File: src/rtl/if_fetch.sv
// Instruction fetch: issues in-order imem requests and buffers {pc, instr} pairs for decode.
// Latency: fetch-to-decode is memory response latency + 1 cycle.
// Backpressure: decode stall holds the head; requests are credit-limited to FIFO_DEPTH in flight or buffered.
module if_fetch #(
    parameter int                ADDR_W     = 32,
    parameter int                INSTR_W    = 32,
    parameter logic [ADDR_W-1:0] RESET_PC   = '0,
    parameter int                FIFO_DEPTH = 2
) (
    input  logic               clk,
    input  logic               clr,
    input  logic               stall,
    input  logic               i_redirect,
    input  logic [ADDR_W-1:0]  i_redirect_pc,
    output logic               o_imem_req,
    output logic [ADDR_W-1:0]  o_imem_addr,
    input  logic               i_imem_gnt,
    input  logic               i_imem_rvalid,
    input  logic [INSTR_W-1:0] i_imem_rdata,
    output logic [ADDR_W-1:0]  o_pc,
    output logic [INSTR_W-1:0] o_instr,
    output logic               o_valid
);
    localparam int PW = (FIFO_DEPTH > 1) ? $clog2(FIFO_DEPTH) : 1;
    localparam int CW = PW + 1;
    localparam int SW = CW + 1;

    logic [ADDR_W-1:0]  r_fetch_pc;
    logic [ADDR_W-1:0]  r_resp_pc;
    logic [CW-1:0]      r_outstanding;
    logic [CW-1:0]      r_drop;
    logic [CW-1:0]      r_count;
    logic [PW-1:0]      r_rd_ptr;
    logic [PW-1:0]      r_wr_ptr;
    logic               r_clr_d;
    logic [ADDR_W-1:0]  buf_pc    [FIFO_DEPTH];
    logic [INSTR_W-1:0] buf_instr [FIFO_DEPTH];

    logic [SW-1:0] in_use;
    logic          grant;
    logic          push;
    logic          pop;
    logic          head_vld;

    // Stale in-flight responses will be discarded, so they do not consume buffer credit.
    assign in_use      = SW'(r_outstanding) + SW'(r_count) - SW'(r_drop);
    assign o_imem_req  = !clr && !r_clr_d && !i_redirect && (in_use < SW'(FIFO_DEPTH));
    assign o_imem_addr = r_fetch_pc;
    assign grant       = o_imem_req && i_imem_gnt;
    assign push        = !clr && !i_redirect && i_imem_rvalid && (r_drop == '0);
    assign head_vld    = (r_count != '0);
    assign pop         = !clr && !i_redirect && head_vld && !stall;

    assign o_valid = !clr && head_vld;
    assign o_pc    = o_valid ? buf_pc[r_rd_ptr]    : '0;
    assign o_instr = o_valid ? buf_instr[r_rd_ptr] : '0;

    always_ff @(posedge clk) begin
        if (clr) begin
            r_fetch_pc    <= RESET_PC;
            r_resp_pc     <= RESET_PC;
            r_outstanding <= '0;
            r_drop        <= '0;
            r_count       <= '0;
            r_rd_ptr      <= '0;
            r_wr_ptr      <= '0;
            r_clr_d       <= 1'b1;
        end else begin
            r_clr_d       <= 1'b0;
            r_outstanding <= r_outstanding + CW'(grant) - CW'(i_imem_rvalid);
            if (i_redirect) begin
                // Everything still in flight after this cycle belongs to the wrong path.
                r_fetch_pc <= i_redirect_pc;
                r_resp_pc  <= i_redirect_pc;
                r_drop     <= r_outstanding - CW'(i_imem_rvalid);
                r_count    <= '0;
                r_rd_ptr   <= '0;
                r_wr_ptr   <= '0;
            end else begin
                if (grant)
                    r_fetch_pc <= r_fetch_pc + ADDR_W'(4);
                if (i_imem_rvalid && (r_drop != '0))
                    r_drop <= r_drop - CW'(1);
                if (push) begin
                    r_resp_pc <= r_resp_pc + ADDR_W'(4);
                    r_wr_ptr  <= r_wr_ptr + PW'(1);
                end
                if (pop)
                    r_rd_ptr <= r_rd_ptr + PW'(1);
                r_count <= r_count + CW'(push) - CW'(pop);
            end
        end
    end

    always_ff @(posedge clk) begin
        if (push) begin
            buf_pc[r_wr_ptr]    <= r_resp_pc;
            buf_instr[r_wr_ptr] <= i_imem_rdata;
        end
    end
endmodule

File: config.mk
export PLATFORM = asap7
export DESIGN_NAME = if_fetch
export DESIGN_NICKNAME = d
export VERILOG_FILES = /design/src/rtl/if_fetch.sv
export SDC_FILE = /design/constraint.sdc
export NUM_CORES = 1
export LEC_CHECK = 0
export BUFFER_PORTS_ARGS = -buffer_cell BUFx2_ASAP7_75t_R
export CAP_MARGIN = 20
export CORE_ASPECT_RATIO = 0.7
export CORE_UTILIZATION = 50
export CORNER = BC
export DETAILED_ROUTE_END_ITERATION = 10
export GPL_ROUTABILITY_DRIVEN = 1
export GPL_TIMING_DRIVEN = 0
export PLACE_DENSITY = 0.73
export SLEW_MARGIN = 20
export SYNTH_ARGS = -nofsm -noshare
export SYNTH_HDL_FRONTEND = slang
export SYNTH_SLANG_ARGS = --single-unit
File: constraint.sdc
# times in ps, capacitances in fF
create_clock -name clk -period 635 [get_ports clk]
set_input_delay 63.5 -clock clk [delete_from_list [all_inputs] [get_ports clk]]
set_output_delay 63.5 -clock clk [all_outputs]
set_load 5 [all_outputs]
### After elaboration in Yosys (flattened, before gate mapping)

Memories as Yosys holds them, arrays and structs flattened. A register that Yosys moved wholly into a read port is not among the register bits.
Index checks and enable logic that the tools add are counted.

* latch bits: 0
* output and inout port bits: 98
* ROM bits: 0
* memories: 2
* register bits after elaboration: 73
* memory bits (writable): 128
* bits of input ports: 70
* word-level logic and storage cells: 60

* multiplexer cells: 15
* reduce and logical (&&, ||, !) cells: 22
* magnitude comparators: 1
* $mul: 0
* bitwise operators: 0
* equality and inequality tests: 0
* add/subtract/negate cells: 12
* divide/modulo/power cells: 0
* shift operators: 0

Memory list
* buf_instr: words 2, width 32, read ports 1, clocked after memory_dff 1, wr ports 1, RTL line 37 `logic [INSTR_W-1:0] buf_instr [FIFO_DEPTH];`
* buf_pc: words 2, width 32, read ports 1, clocked after memory_dff 1, wr ports 1, RTL line 36 `logic [ADDR_W-1:0] buf_pc [FIFO_DEPTH];`

Operators with widths (number)
* 2-to-1 mux 32 bit: 6
* adder 32 x 3 -> 32 bit (second input constant): 2
* logical AND 1 bit: 11
* nonzero test 2 bit: 5
* 2-to-1 mux 1 bit: 7
* subtractor 2 x 1 -> 2 bit: 3
* adder 2 x 1 -> 2 bit: 2
* zero test 1 bit: 4
* 2-to-1 mux 2 bit: 2
* adder 2 x 2 -> 3 bit: 1
* < comparator 3 x 2 -> 1 bit (second input constant): 1
* subtractor 3 x 2 -> 3 bit: 1
* adder 1 bit (second input constant): 2
* zero test 2 bit: 1
* OR reduction 2 bit: 1
* subtractor 2 x 1 -> 2 bit (second input constant): 1

### Depth between registers and ports, before layout

Gate-level depths: netlist (run 1).

* depth in word-level cells: 7
* depth in mapped cells: 11

### Least setup slack after synthesis (run 1)

Ideal clock, no wire load.

* path type: register to register
* from: register r_count[1]
* to: register r_fetch_pc[31], in the netlist o_imem_addr[31]
* library setup time: 15.1 ps
* arrival: 294.6 ps
* clock period less this slack: 309.7 ps
* data required time: 619.9 ps
* stages on the path, launching flop included: 11
* setup slack: 325.3 ps
* cells stage by stage: DFFHQNx1 > INVx1 > FAx1 > INVx1 > FAx1 > NAND2x1 > OR4x1 > BUFx2 > OR5x1 > OAI21x1 > OA21x2

* longest elaborated chain between the ends: 6

RTL lines
* start: declaration: RTL line 32 `logic [CW-1:0] r_count;`
* start signal: assignment: RTL line 90 `r_count <= r_count + CW'(push) - CW'(pop);`
* adder 2 x 2 -> 3 bit: RTL line 46 `assign in_use = SW'(r_outstanding) + SW'(r_count) - SW'(r_drop);`
* subtractor 3 x 2 -> 3 bit: RTL line 46
* < comparator 3 x 2 -> 1 bit: RTL line 47 `assign o_imem_req = !clr && !r_clr_d && !i_redirect && (in_use < SW'(FIFO_DEPTH));`
* logical AND 1 bit: RTL line 47
* logical AND 1 bit: RTL line 49 `assign grant = o_imem_req && i_imem_gnt;`
* nonzero test 2 bit (no source line)
* end signal: assignment: RTL line 73 `r_fetch_pc <= i_redirect_pc;`
* end signal: assignment: RTL line 81 `r_fetch_pc <= r_fetch_pc + ADDR_W'(4);`
* end: declaration: RTL line 28 `logic [ADDR_W-1:0] r_fetch_pc;`

No other way between the ends.
A chain may end at the register's enable or synchronous reset.

### Worst setup path after layout (run 1)

* from: register r_count[1]
* to: output port o_imem_req

* longest elaborated chain between the ends: 4

RTL lines
* adder 2 x 2 -> 3 bit: RTL line 46
* subtractor 3 x 2 -> 3 bit: RTL line 46
* < comparator 3 x 2 -> 1 bit: RTL line 47
* logical AND 1 bit: RTL line 47
* end: declaration: RTL line 15 `output logic o_imem_req,`

No other way between the ends.

==> results.json, run 1 <==
{
  "status": "completed",
  "drive_above_1_share_pct": 42.09,
  "ff2ff_setup_slack_ps": 296,
  "rsz0062_at_grt": "false",
  "finClkSkew_ps": 5.117,
  "synth_nets": 1259,
  "pwr_density_cell_mw_per_mm2": 8894,
  "worstSetupPathType": "reg -> out",
  "post-route-period-util_pct": 58.63,
  "cts_tree": "built",
  "async_reset_ff_share_pct": 0,
  "core_um2": 295.2,
  "ys_seq_area_share_pct": 39.04,
  "tns_ps": 0,
  "die_h_um": 16.46,
  "slowest_stage": "DFFHQNx1",
  "cts-htree-levels": 4,
  "cp.required_ps": 572,
  "numPortBuffers": 166,
  "fin_hold_ws_ps": 12.50,
  "grt_pass1_wl_um": 5479,
  "wl_um": 3640,
  "path_delay_family": "adder cells",
  "area_growth_pct": 14.54,
  "gp_congestion": 0.6109,
  "crit_top_cell": "INVx1",
  "clock_path_buffers": 2,
  "drc": 0,
  "period_minus_slack_ps": 372.3,
  "synth_warnings": 1,
  "path_cells": "INVx1, FAx1, INVx1, FAx1, NAND2x1, OR3x1, INVx1, BUFx2",
  "dieArea_um2": 373.0,
  "routedWlPerCell_um": 2.441,
  "setup_viol": 0,
  "io_pins": 168,
  "dp_hpwl_um": 2748,
  "numCtsBuffers": 17,
  "antenna_left": 0,
  "clock-sinks": 200,
  "worst_slew_pin_slew_ps": 63.97,
  "ir_drop_v": 0.002903,
  "synthCells": 1187,
  "hold_violations": 0,
  "crit_arrival_ps": 309,
  "drv_cap": 0,
  "row_count": 53,
  "p_leak_nw": 112.6,
  "clock-root-buffer": "BUFx4",
  "start_util_pct": 50.61,
  "syn_avg_cell_area_um2": 0.1259,
  "postCtsSetupBuffers": 0,
  "vias": 11530,
  "first_pass_iters": 4,
  "insertedDiodeCount": 0,
  "die_w_um": 22.66,
  "grt_max_degree": 17,
  "synth_cell_types": 39,
  "critical_path.endpoint_type": "output pin",
  "fmax_mhz": 2686,
  "crit_path_max_fanout": 5,
  "grt_usage_pct": 11.77,
  "nNetsFinal": 1445,
  "clock_latency_ps": 65,
  "ys.flop_type": "DFFHQNx1",
  "critPathMaxStageDelay_ps": 48,
  "grt_pass1_vias": 10350,
  "syn_area_um2": 149.4,
  "drt-vias-per-instance": 7.732,
  "clkTransAtPathRegs_ps": 15,
  "hold_class": "in -> reg",
  "critPathLaunchType": "flop",
  "drt_first_iter_violations": 291,
  "slew-limit-headroom_pct": 80.01,
  "ys_seq_elements": 200,
  "slew_viol_final": 0,
  "grt_remaining_overflow": 0,
  "cp_num_buf_inv": 4
}
[Yosys cell counts, drive strengths merged, types with 18 or more instances]
library cell | instances | share of area [%]
AND2 | 86 | 5.0
AO21 | 86 | 5.0
AOI21 | 37 | 2.9
BUF | 97 | 4.9
DFFHQN | 200 | 39
INV | 118 | 3.5
NAND2 | 130 | 7.6
NOR2 | 60 | 3.5
OA21 | 72 | 4.9
OA211 | 77 | 6.0
OAI21 | 19 | 1.5
OR2 | 18 | 1.1
OR3 | 40 | 2.4
OR4 | 35 | 2.4
XNOR2 | 23 | 2.5
[sequential cells by signal, summed over array words and instances (netlist names), named ones only]
register	count
buf_instr	64
buf_pc	64
o_imem_addr	31
r_resp_pc	31
r_count	2
r_drop	2
r_outstanding	2
r_clr_d	1
r_rd_ptr	1
r_wr_ptr	1
[path summary, 6_finish.rpt]
kind / cells past startpoint / start / to
hold reg to reg: 1 / buf_pc[0][2] / buf_pc[0][2]
setup / recovery: 8 / r_count[1] / o_imem_req
setup reg to reg: 10 / r_count[1] / o_imem_addr[26]
hold / removal: 2 / i_imem_rdata[13] / buf_instr[1][13]
[worst register-to-register path: stages (launching register included)]
cell      delay [ps]
DFFHQNx1          48
INVx1             19
FAx1              42
INVx1             15
FAx1              43
NAND2x1           19
OR4x1             45
BUFx2             37
NAND2x1           35
OAI21x1           12
AO32x1            23
[cell families after synthesis]
group / Yosys count / share of synthesized area (%)
compound gates: 336 / 24.72
fa+ha+maj: 2 / 0.2733
simple gates: 407 / 24.74
xor+xnor: 27 / 2.908
flops: 200 / 39.04
buf+inv: 215 / 8.324
[where the power goes]
group / internal, mW / switching (mW) / leakage, nW
Sequential: 0.650 / 0.0689 / 31.6
Combinational: 0.187 / 0.158 / 74.9
Clock: 0.276 / 0.183 / 6.19
Total: 1.11 / 0.409 / 113
[metal layers]
| metal | GRT usage (%) | up-vias | routed length [µm] |
|---|---|---|---|
| M5 | 2.635 | 0 | 118 |
| M3 | 20.03 | 854 | 1507 |
| M1 | - | 4387 | - |
| M6 | 0 | 0 | 0 |
| M2 | 31.30 | 6154 | 1508 |
| M4 | 4.072 | 133 | 505 |
| M7 | 0 | - | 0 |
[layout by cell type, fill, tap and decap left out, types with 2 or more instances in the layout]
cell type,n
AOI211x1,4
BUFx10,16
INVx1,118
OAI21x1,19
OA211x2,77
AOI221x1,2
AND5x1,2
AND4x1,3
OA21x2,72
OA31x2,3
XNOR2x2,22
AO221x1,7
BUFx3,9
AO21x1,86
AOI22x1,2
AOI21x1,37
BUFx2,254
AND3x1,16
OR3x1,39
OR5x1,13
DFFHQNx1,200
XOR2x2,4
BUFx4f,2
AO32x1,17
NAND2x1,130
OR4x2,2
NOR2x1,60
FAx1,2
NOR3x1,3
OAI22x1,3
OR4x1,33
AND2x2,86
OR2x2,18
BUFx24,5
INVx3,6
AO22x1,4
[area by class of cell]
cell class	instances	area, µm²
flip-flops and latches	200	58.32
repair buffers	167	12.17
clock inverters	6	0.4374
multi-input cells	772	78.64
fillers	1636	124.1
inverters	118	5.161
plain buffers	97	7.275
clock buffers	25	6.022
well taps	106	3.091
[through the flow]
stage	total power [mW]	instance area [µm²]	utilization [%]	instances	setup WS, ps
after floorplan	1.023	149.4	-	1187	325.3
after global placement	1.073	164.6	55.76	1459	298.8
after detailed placement	1.077	164.6	55.76	1459	297.8
after CTS	1.525	171.1	57.95	1490	261.5
after global routing	1.559	171.1	57.97	1491	247.8
final	1.522	171.1	57.97	1491	262.7
[timing repair]
action,in CTS,in global routing
hold buffers,0,1
endpoints found under the hold margin,0,1
resized for setup,0,0
No activity file was read; power rests on OpenSTA's default activity.
==> run 2: changes to the inputs <==
clock period = 378 ps   (was 635 ps; I/O delays follow)
==> run 2 against run 1 <==
Net effect: routed wire length rose by 1.8%; clock power rose by 68%; register-to-register slack got worse by 260 ps; combinational power rose by 74%; critical path depth did not move; sequential power rose by 68%; die area did not move; flip-flop and latch count did not move; sequential share of layout area fell by 1.4 points; global-route usage rose by 0.27 points; non-clock buffer count rose by 100; critical path type unchanged; critical endpoint unchanged; highest routed layer unchanged.
==> results.json, run 2 (synthesis results as in run 1) <==
{
  "p_sw_uw": 694.0,
  "worstSetupStartpoint": "r_count[1]",
  "cts-htree-levels": 4,
  "grt_usage_pct": 12.04,
  "numPortBuffers": 166,
  "layout_common_cells": "BUFx2 (354), DFFHQNx1 (200), NAND2x1 (130)",
  "setup_slack_ps": 31.31,
  "clock-sinks": 200,
  "clock_path_buffers": 2,
  "gp_congestion": 0.6109,
  "stdcell_area_um2": 178.4,
  "tns_ps": 0,
  "setup_viol": 0,
  "drt_first_iter_violations": 267,
  "cp.required_ps": 340,
  "reg.largest.list": "buf_instr: 64 flops, buf_pc: 64 flops",
  "slew-limit-headroom_pct": 79.85,
  "finClkSkew_ps": 5.549,
  "route.m4.wl_um": 521,
  "wl_m2_um": 1494,
  "dieArea_um2": 373.0,
  "first_pass_iters": 4,
  "clkTransAtPathRegs_ps": 16,
  "grt_max_degree": 17,
  "crit_path_max_fanout": 5,
  "endpoint": "o_imem_req",
  "seqPwrFrac_pct": 46.8,
  "grt_pass1_wl_um": 5629,
  "die_h_um": 16.46,
  "wl_m3_um": 1565,
  "row_count": 53,
  "regToRegStartpoint": "r_count[1]",
  "post-route-period-util_pct": 91.72,
  "die_w_um": 22.66,
  "nNetsFinal": 1545,
  "cellInternalPower_mw": 1.886,
  "dp.cells": 1459,
  "p_leak_nw": 117.0,
  "routedWlPerCell_um": 2.328,
  "rsz0062_at_grt": "false",
  "wl_um": 3704,
  "core_um2": 295.2,
  "io_pins": 168,
  "r2r_end": "o_imem_addr[31]",
  "p_clk_share_pct": 29.8,
  "numCtsBuffers": 17,
  "ir_drop_v": 0.004940,
  "switching_share_pct": 26.90,
  "critPathLaunchType": "flop",
  "vias": 11990,
  "hold_class": "in -> reg",
  "grt_pass1_vias": 10830,
  "crit_arrival_ps": 309,
  "place_area_um2": 164.6,
  "drt-vias-per-instance": 7.536,
  "dp_slack_ps": 40.83,
  "p_comb_share_pct": 23.3,
  "hold_violations": 0,
  "worst_slew_pin_slew_ps": 64.48,
  "grt_remaining_overflow": 0,
  "pwr_density_cell_mw_per_mm2": 14460,
  "slew_viol_final": 0,
  "cts_tree": "built",
  "critical_path.endpoint_type": "output pin",
  "antenna_left": 0,
  "period_minus_slack_ps": 346.7,
  "insertedDiodeCount": 0,
  "clock-root-buffer": "BUFx4",
  "clock_latency_ps": 66,
  "fmax_mhz": 2884,
  "drive_above_1_share_pct": 45.99,
  "drc": 0,
  "area_growth_pct": 19.42,
  "instances_no_fill": 1591,
  "dp_hpwl_um": 2748,
  "drv_cap": 0,
  "r2r_cells": 10,
  "worstSetupPathType": "reg -> out",
  "start_util_pct": 50.61,
  "nFillCells": 1617,
  "layout_commonest_cell": "BUFx2",
  "status": "completed",
  "ff2ff_setup_slack_ps": 40
}
-- run 2: what timing repair did --
| item | 4_1_cts | 5_1_grt |
|---|---|---|
| hold buffers | 98 | 3 |
| resized for setup | 0 | 0 |
| hold endpoints to repair | 105 | 4 |
| endpoints found under the setup margin | 0 | 0 |
| setup buffers | 0 | 0 |
-- run 2: layout make-up --
type,instances,area [µm²],area share (%)
inverters,118,5.161,2.893
clock buffers,25,6.022,3.375
clock inverters,6,0.4374,0.2452
well taps,106,3.091,1.732
flip-flops and latches,200,58.32,32.69
multi-input cells,772,78.64,44.08
plain buffers,97,7.275,4.078
repair buffers,267,19.46,10.91
-- run 2: how the worst min path moves through the flow --
stage,start,endpoint,cells past startpoint
final,i_redirect_pc[26],o_imem_addr[26],4
after global routing,i_redirect_pc[29],o_imem_addr[29],3
after CTS,i_redirect_pc[22],o_imem_addr[22],4
after detailed placement,buf_pc[0][2],buf_pc[0][2],1
after global placement,buf_pc[0][8],buf_pc[0][8],1
after floorplan,clr,r_clr_d,0
-- run 2: layer usage --
metal / part of all wire (%) / vias up / global-route usage, %
M7: 0 / - / 0
M6: 0 / 0 / 0
M5: 3.3 / 0 / 2.802
M4: 14 / 151 / 4.124
M3: 42 / 859 / 20.96
M2: 40 / 6392 / 31.41
M1: - / 4587 / -
-- run 2: power by group through the flow --
stage / clock network (mW) / registers (mW) / logic (mW)
after floorplan: 0 / 1.22 / 0.495
after global routing: 0.797 / 1.22 / 0.630
after CTS: 0.776 / 1.21 / 0.600
final: 0.769 / 1.21 / 0.602
after detailed placement: 0 / 1.23 / 0.574
after global placement: 0 / 1.23 / 0.570
-- run 2: per-stage QoR --
| stage | hold slack, ps | utilization, % | total power [mW] |
|---|---|---|---|
| after global placement | 37.26 | 55.76 | 1.803 |
| final | 2.165 | 60.44 | 2.580 |
| after detailed placement | 37.60 | 55.76 | 1.809 |
| after CTS | 0.3781 | 60.37 | 2.584 |
| after floorplan | 28.60 | - | 1.719 |
| after global routing | 0.2514 | 60.44 | 2.644 |
-- run 2: worst max-delay path, cell delays in order (launching register included) --
cell and delay, ps:
DFFHQNx1 48, INVx1 18, FAx1 41, INVx1 15
FAx1 42, NAND2x1 19, OR3x1 26, INVx1 11
BUFx2 21
==> run 3: changes to the inputs <==
CORE_UTILIZATION = 40   (was 50)
PLACE_DENSITY = unset   (was 0.73)
PLACE_DENSITY_LB_ADDON = 0.05   (was unset)
==> run 3 against run 2 <==
Net effect: die area increased by 22%; register-to-register slack got worse by 29 ps; routed wire length increased by 8.7%; first-iteration DRC count decreased by 18%; maximum frequency decreased by 6.0%; power increased by 4.1%; largest cell class unchanged; largest power group unchanged.
==> results.json, run 3 (synthesis results as in run 1) <==
{
  "wl_m3_um": 1719,
  "period_minus_slack_ps": 368.7,
  "clock_latency_ps": 62,
  "reg.largest.list": "buf_instr: 64 flops, buf_pc: 64 flops",
  "drc": 0,
  "status": "completed",
  "r2r_cells": 10,
  "crit_arrival_ps": 331,
  "crit_top_cell": "INVx1",
  "layout_commonest_cell": "BUFx2",
  "route.m4.wl_um": 272,
  "fin_util_pct": 48.21,
  "drt_first_iter_violations": 218,
  "insertedDiodeCount": 0,
  "pwr_density_cell_mw_per_mm2": 15170,
  "start_util_pct": 40.67,
  "ir_drop_v": 0.004610,
  "die_w_um": 25.10,
  "io_pins": 168,
  "antenna_left": 0,
  "grt_pass1_vias": 10550,
  "fmax_mhz": 2712,
  "cts_tree": "built",
  "wl_m2_um": 1884,
  "numCtsBuffers": 17,
  "core_um2": 367.3,
  "p_leak_nw": 116.4,
  "hold_class": "in -> reg",
  "grt_usage_pct": 10.50,
  "crit_path_max_fanout": 5,
  "path_cells": "INVx1, FAx1, INVx1, FAx1, NAND2x1, OR3x1, INVx1, BUFx2",
  "cts_resized": 0,
  "clock-root-buffer": "BUFx8",
  "critical_path.endpoint_type": "output pin",
  "routedWlPerCell_um": 2.578,
  "worstSetupPathType": "reg -> out",
  "hold_violations": 0,
  "critPathMaxStageDelay_ps": 52,
  "dp_hpwl_um": 2999,
  "grt_pass1_wl_um": 5890,
  "cp.required_ps": 340,
  "clkTransAtPathRegs_ps": 16,
  "die_h_um": 18.17,
  "first_pass_iters": 4,
  "critPathLaunchType": "flop",
  "cts-htree-levels": 4,
  "clock_path_buffers": 2,
  "slowest_stage": "FAx1",
  "tns_ps": 0,
  "finClkSkew_ps": 6.448,
  "drive_above_1_share_pct": 44.46,
  "dp.cells": 1471,
  "wl_um": 4027,
  "grt_max_degree": 17,
  "numPortBuffers": 166,
  "instances_no_fill": 1562,
  "nFillCells": 1990,
  "drt-vias-per-instance": 7.582,
  "drv_cap": 0,
  "row_count": 59,
  "finalPower_mw": 2.687,
  "layout_common_cells": "BUFx2 (316), DFFHQNx1 (200), NAND2x1 (130)",
  "clock-sinks": 200,
  "grt_remaining_overflow": 0,
  "hold-path-cell-count": 4,
  "vias": 11840,
  "highest_layer": "M5",
  "gp_congestion": 0.5652,
  "slew-limit-headroom_pct": 80.15,
  "area_growth_pct": 18.53,
  "nNetsFinal": 1504,
  "rsz0062_at_grt": "false",
  "slew_viol_final": 0,
  "setup_viol": 0,
  "worst_slew_pin_slew_ps": 63.52,
  "post-route-period-util_pct": 97.54,
  "dieArea_um2": 456.0
}
-- run 3: final cells by class --
class / instances / area, µm² / share of cell area [%]
inverters: 118 / 5.161 / 2.915
well taps: 118 / 3.441 / 1.943
multi-input cells: 772 / 78.64 / 44.41
plain buffers: 97 / 7.275 / 4.108
flip-flops and latches: 200 / 58.32 / 32.93
clock inverters: 7 / 0.8165 / 0.4611
repair buffers: 226 / 16.48 / 9.303
clock buffers: 24 / 6.955 / 3.927
-- run 3: path summary, 6_finish.rpt --
| kind | to | slack, ps | start |
|---|---|---|---|
| worst min-delay path | o_imem_addr[15] | 2 | i_redirect_pc[15] |
| worst max register to register | o_imem_addr[26] | 10 | r_count[1] |
| worst max-delay path | o_imem_req | 9 | r_count[1] |
| worst min register to register | buf_pc[0][9] | 37 | buf_pc[0][9] |
-- run 3: through the flow --
| step | cell area (µm²) | hold WS (ps) | setup slack, ps |
|---|---|---|---|
| 2_1_floorplan | 149.4 | 28.60 | 68.33 |
| 3_3_place_gp | 164.9 | 37.25 | 22.34 |
| 3_5_place_dp | 164.9 | 37.54 | 19.89 |
| 4_1_cts | 177.0 | 0.1144 | 16.43 |
| 5_1_grt | 177.1 | 0.008910 | 1.553 |
| 6_report | 177.1 | 1.870 | 9.284 |
-- run 3: critical path: cells and delay by family (launching register included) --
family                   cells  cell delay, ps
flip-flops                   1              48
adder cells (fa/ha/maj)      2              95
AND/OR/NAND/NOR              2              51
buffers and inverters        4              71
-- run 3: per-layer routing --
metal | track usage (%) | vias to the layer above
M5 | 2.698 | 0
M2 | 27.73 | 6560
M4 | 2.520 | 164
M1 | - | 4505
M6 | 0 | 0
M7 | 0 | -
M3 | 18.55 | 614
-- run 3: repair_timing --
action | 4_1_cts | 5_1_grt
hold buffers | 59 | 1
endpoints found under the hold margin | 82 | 1
setup buffers | 0 | 0
-- run 3: power breakdown --
group          internal, mW  switching, mW
combinational         0.324          0.271
clock                 0.537          0.345
sequential             1.09          0.115
total                  1.95          0.731
